$ cat config.mk
export PLATFORM = ihp-sg13g2
export DESIGN_NAME = aes_out_serializer
export DESIGN_NICKNAME = d
export VERILOG_FILES = /design/src/rtl/aes_out_serializer.sv
export SDC_FILE = /design/constraint.sdc
export NUM_CORES = 1
export LEC_CHECK = 0
export BUFFER_PORTS_ARGS = -buffer_cell sg13g2_buf_4
export CAP_MARGIN = 25
export CORE_ASPECT_RATIO = 1.2
export CORE_MARGIN = 22
export CORE_UTILIZATION = 50
export DETAILED_ROUTE_END_ITERATION = 12
export PLACE_DENSITY = 0.77
export SETUP_SLACK_MARGIN = 0.05
export SLEW_MARGIN = 20
export SYNTH_ARGS = -nofsm -noshare
export SYNTH_HDL_FRONTEND = slang
export SYNTH_SLANG_ARGS = --single-unit
$ cat constraint.sdc
create_clock -name clk -period 2.46 [get_ports clk]
set_input_delay 0.492 -clock clk [delete_from_list [all_inputs] [get_ports clk]]
set_output_delay 0.492 -clock clk [all_outputs]
set_load 0.005 [all_outputs]
$ cat src/rtl/aes_out_serializer.sv
// AES result serializer: captures a 128-bit block and hands it
// out one 32-bit word per host read through a tri-state buffer.
module aes_out_serializer #(
  parameter bit MSW_FIRST = 1'b1
) (
  input  logic         clk,
  input  logic         rst_n,
  input  logic         load,
  input  logic [127:0] data_in,
  input  logic         rd,
  input  logic         clr_ovr,
  output logic [31:0]  bus_word,
  output logic         cs,
  output logic         busy,
  output logic         overrun
);

  typedef enum logic [1:0] {
    IDLE  = 2'd0,
    HOLD  = 2'd1,
    DRIVE = 2'd2
  } state_t;

  state_t       state;
  state_t       state_nxt;
  logic [1:0]   idx;
  logic [1:0]   idx_nxt;
  logic [127:0] hold;
  logic [127:0] hold_nxt;
  logic         ovr_nxt;
  logic [31:0]  sel;

  // State, word index, holding register and sticky overrun flag.
  always_ff @(posedge clk or negedge rst_n) begin
    if (!rst_n) begin
      state   <= IDLE;
      idx     <= 2'd0;
      hold    <= '0;
      overrun <= 1'b0;
    end else begin
      state   <= state_nxt;
      idx     <= idx_nxt;
      hold    <= hold_nxt;
      overrun <= ovr_nxt;
    end
  end

  // Next-state logic; a rejected load beats a simultaneous clear.
  always_comb begin
    state_nxt = state;
    idx_nxt   = idx;
    hold_nxt  = hold;
    ovr_nxt   = overrun;
    if (clr_ovr) ovr_nxt = 1'b0;
    unique case (state)
      IDLE: begin
        if (load) begin
          hold_nxt  = data_in;
          idx_nxt   = 2'd0;
          state_nxt = HOLD;
        end
      end
      HOLD: begin
        if (load) ovr_nxt = 1'b1;
        if (rd) state_nxt = DRIVE;
      end
      DRIVE: begin
        if (idx == 2'd3) begin
          // Last word: the slot is free again, so a load is accepted.
          idx_nxt = 2'd0;
          if (load) begin
            hold_nxt  = data_in;
            state_nxt = HOLD;
          end else begin
            state_nxt = IDLE;
          end
        end else begin
          idx_nxt   = idx + 2'd1;
          if (load) ovr_nxt = 1'b1;
          state_nxt = rd ? DRIVE : HOLD;
        end
      end
      default: begin
        state_nxt = IDLE;
        idx_nxt   = 2'd0;
      end
    endcase
  end

  // Word selection for the current index in the configured order.
  always_comb begin
    sel = '0;
    unique case (idx)
      2'd0: sel = MSW_FIRST ? hold[127:96] : hold[31:0];
      2'd1: sel = MSW_FIRST ? hold[95:64]  : hold[63:32];
      2'd2: sel = MSW_FIRST ? hold[63:32]  : hold[95:64];
      2'd3: sel = MSW_FIRST ? hold[31:0]   : hold[127:96];
      default: sel = '0;
    endcase
  end

  // Outputs decode from registered state only, so they hold steady all cycle.
  always_comb begin
    cs       = (state == DRIVE);
    busy     = (state != IDLE);
    bus_word = cs ? sel : 32'h0;
  end

endmodule

==> impl_metrics.py <==
metrics = {
    "run_status": {
        "outcome": "complete, but fails checks",
        "violations": "fanout limit",
    },
    "clock_network": {
        "clk_pin_slew_worst_paths_ns": 0.02,
        "clock_path_buffers": 3,
        "cts_max_level": 5,
        "cts_resized": 0,
        "cts_buffers": 49,
        "postCtsSetupRepairBufs": 0,
        "clockRootBuffer": "buf_8",
        "insertion_delay_ns": 0.36,
        "cts.sinks": 133,
        "hold_buffers": 0,
        "cts_tree": "built",
    },
    "sta": {
        "max_freq_ghz": 0.495,
        "rsz0062_at_grt": "false",
        "worst_slew_pin_slew_ns": 0.388,
        "layout_worst_path_cycle_share": 0.821,
        "setup_viol": 0,
        "hold_violations": 0,
        "drv_fanout": 1,
        "clock_skew_ns": 0.00448,
        "relSlewSlack": 0.845,
        "fin_crit_ns": 2.02,
        "fin_setup_tns_ns": 0,
        "slew_viol_final": 0,
    },
    "critical_path": {
        "critical_path.top_delay_family": "buffers and inverters",
        "cpMostUsedCell": "buf_4",
        "cp_num_buf_inv": 3,
        "critPathLaunchType": "flip-flop",
        "r2r_end": "hold[39]",
        "crit_required_ns": 1.97,
        "slowest_stage": "nor2b_1",
        "arrival_ns": 1.53,
        "path_cells": "nor2b_1 -> buf_4 -> buf_2 -> and2_1 -> buf_4",
        "timing.rr.start": "idx[0]",
        "crit_fanout": 8,
        "critPathKind": "reg -> out",
        "r2r_cells": 6,
        "slowest_delay_ns": 0.32,
        "endpoint_kind": "output pin",
        "r2r_setup_slack_ns": 0.88,
    },
    "yosys": {
        "yosysWarningCount": 1,
        "synth_comb_area_leader": "multiplexers",
        "muxShareOfSynthArea": 0.313,
        "synth_cell_types": 20,
        "synth_xor_xnor_area_share": 0.00128,
        "ys_seq_elements": 133,
        "synth_fp_nets": 508,
        "synth.yosys.seq_area_share": 0.573,
        "netlist_instances": 375,
        "yosys.area_share.simple": 0.0360,
        "synth_compound_area_frac": 0.00638,
        "syn-cell-area_sq_mm": 0.0114,
        "syn_avg_cell_area_sq_um": 30.3,
    },
    "cells_and_area": {
        "final_cell_area_sq_mm": 0.0150,
        "diodes": 0,
        "syn_to_final_growth_pct": 31.6,
        "final_nets": 757,
        "drive_gt1_frac": 0.364,
        "final_util": 0.671,
    },
    "route": {
        "via_per_inst": 6.12,
        "drt_iter0_drc": 141,
        "final_antenna_net_count": 0,
        "via_count": 3837,
        "routed_wl_mm": 22.4,
        "drc": 0,
        "dr.pass1.iters": 4,
        "wire_per_inst_um": 35.7,
    },
    "power_and_ir_drop": {
        "pwr-share-comb": 0.249,
        "power_frac_clock": 0.271,
        "total_power_w": 0.0100,
        "p_int_w": 0.00803,
        "p_seq_frac": 0.480,
        "vdd_drop_max_uv": 7680,
        "power.switching_w": 0.00198,
        "p_leak_nw": 614,
        "cellPowerDensity_mw_per_mm2": 668,
        "swShare": 0.198,
    },
    "global_route": {
        "grt_pass1_wl_mm": 33.9,
        "antenna_found_initial": 0,
        "grt_overflow": 0,
        "grt_usage": 0.0802,
        "grt_max_degree": 17,
        "grt_pass1_vias": 4484,
    },
    "place": {
        "io_buffer_count": 167,
        "place_hpwl_mm": 17.4,
        "place_area_sq_mm": 0.0134,
        "gp_congestion": 0.582,
    },
    "hold_path": {
        "whs_endpoint": "state[1]",
        "hold_class": "in -> reg",
        "min_from": "rd",
        "min_path_cells": 2,
    },
    "floorplanning": {
        "rows": 43,
        "fp.dieH_um": 209,
        "coreArea_sq_mm": 0.0223,
        "die_w_um": 182,
        "initial_core_util": 0.510,
        "num_tap_cells": 0,
        "ios": 168,
        "die_area_sq_mm": 0.0380,
    },
    "run": {
        "cap_violations": 0,
    },
}
-- per-layer routing --
| layer | global-route usage | vias up | share of wire | wire length [um] |
|---|---|---|---|---|
| Metal4 | 0 | 0 | 0.0016 | 36 |
| Metal1 | - | 2024 | - | - |
| Metal2 | 0.201 | 1802 | 0.55 | 12300 |
| Metal3 | 0.127 | 11 | 0.45 | 10100 |
| Metal5 | 0 | - | 0 | 0 |
-- per-stage QoR --
step | worst slack, ns | hold slack (ns) | instances
6_report | 0.440 | 0.296 | 627
5_1_grt | 0.314 | 0.278 | 627
4_1_cts | 0.394 | 0.284 | 627
3_5_place_dp | 0.681 | 0.310 | 573
3_3_place_gp | 0.768 | 0.308 | 573
2_1_floorplan | 1.12 | 0.274 | 375
-- how the worst max path moves through the flow --
stage	cells after the start	startpoint	to	slack [ns]
after floorplan	4	idx[0]	bus_word[10]	1.12
after global placement	7	load	hold[8]	0.77
after detailed placement	7	load	hold[39]	0.68
after CTS	4	idx[0]	bus_word[25]	0.39
after global routing	5	state[1]	bus_word[25]	0.31
final	5	state[1]	bus_word[25]	0.44
-- worst reg2reg max path, stage by stage (launching register included) --
cell	delay (ns)
dfrbpq_1	0.29
nand2_2	0.13
a21oi_2	0.20
buf_2	0.16
buf_1	0.21
buf_1	0.26
mux2_1	0.22
-- registers in the layout, summed over array words and instances (netlist names) --
name / flops
hold: 128
overrun: 1
idx: 2
state: 2
-- power groups by stage --
stage / sequential, W / combinational (W) / clock [W]
floorplan: 0.00467 / 0.00219 / 0
global placement: 0.00479 / 0.00244 / 0
detailed placement: 0.00483 / 0.00248 / 0
CTS: 0.00481 / 0.00252 / 0.00274
global route: 0.00489 / 0.00267 / 0.00284
finish: 0.00480 / 0.00249 / 0.00272
-- synth_stat cells --
cell      count  area [sq um]
nor2b_1       3          27.2
or2_1         1          9.07
buf_2         8          72.6
buf_8         1          23.6
buf_16       15           680
nand2b_1      4          36.3
a21oi_2       1          14.5
nand2_1       3          21.8
nand2b_2      1          14.5
mux2_1      129          2340
inv_1         1          5.44
buf_1         3          21.8
a21o_1        1          12.7
o21ai_1       4          36.3
mux4_1       32          1220
xor2_1        1          14.5
a21oi_1       1          9.07
nand2_2       1          10.9
dfrbpq_1    133          6520
and2_1       32           290
-- layout by cell type (no fill, tap or decap), types with 3 or more instances in the layout --
cell / Yosys / final
mux2_1: 129 / 129
nand2_1: 3 / 3
dfrbpq_1: 133 / 133
o21ai_1: 4 / 4
buf_16: 15 / 16
and2_1: 32 / 32
buf_1: 3 / 49
buf_8: 1 / 33
nand2b_1: 4 / 4
mux4_1: 32 / 32
inv_1: 1 / 6
buf_2: 8 / 8
nor2b_1: 3 / 3
buf_4: 0 / 168
-- kinds of logic (layout without fill, tap and decap cells) --
logic type,after synthesis,in the layout
flops,133,133
xor+xnor,1,1
mux,161,161
compound gates,7,7
buf+inv,28,280
simple gates,45,45
-- final cells by class --
class	count	area, sq um
inverter	1	5.44
clock inverter	5	27.2
sequential	133	6520
fill	945	7340
timing repair buffer	225	2870
clock buffer	49	1500
multi-input combinational	214	4060
Note: power is estimated with default switching activity, not from simulation.
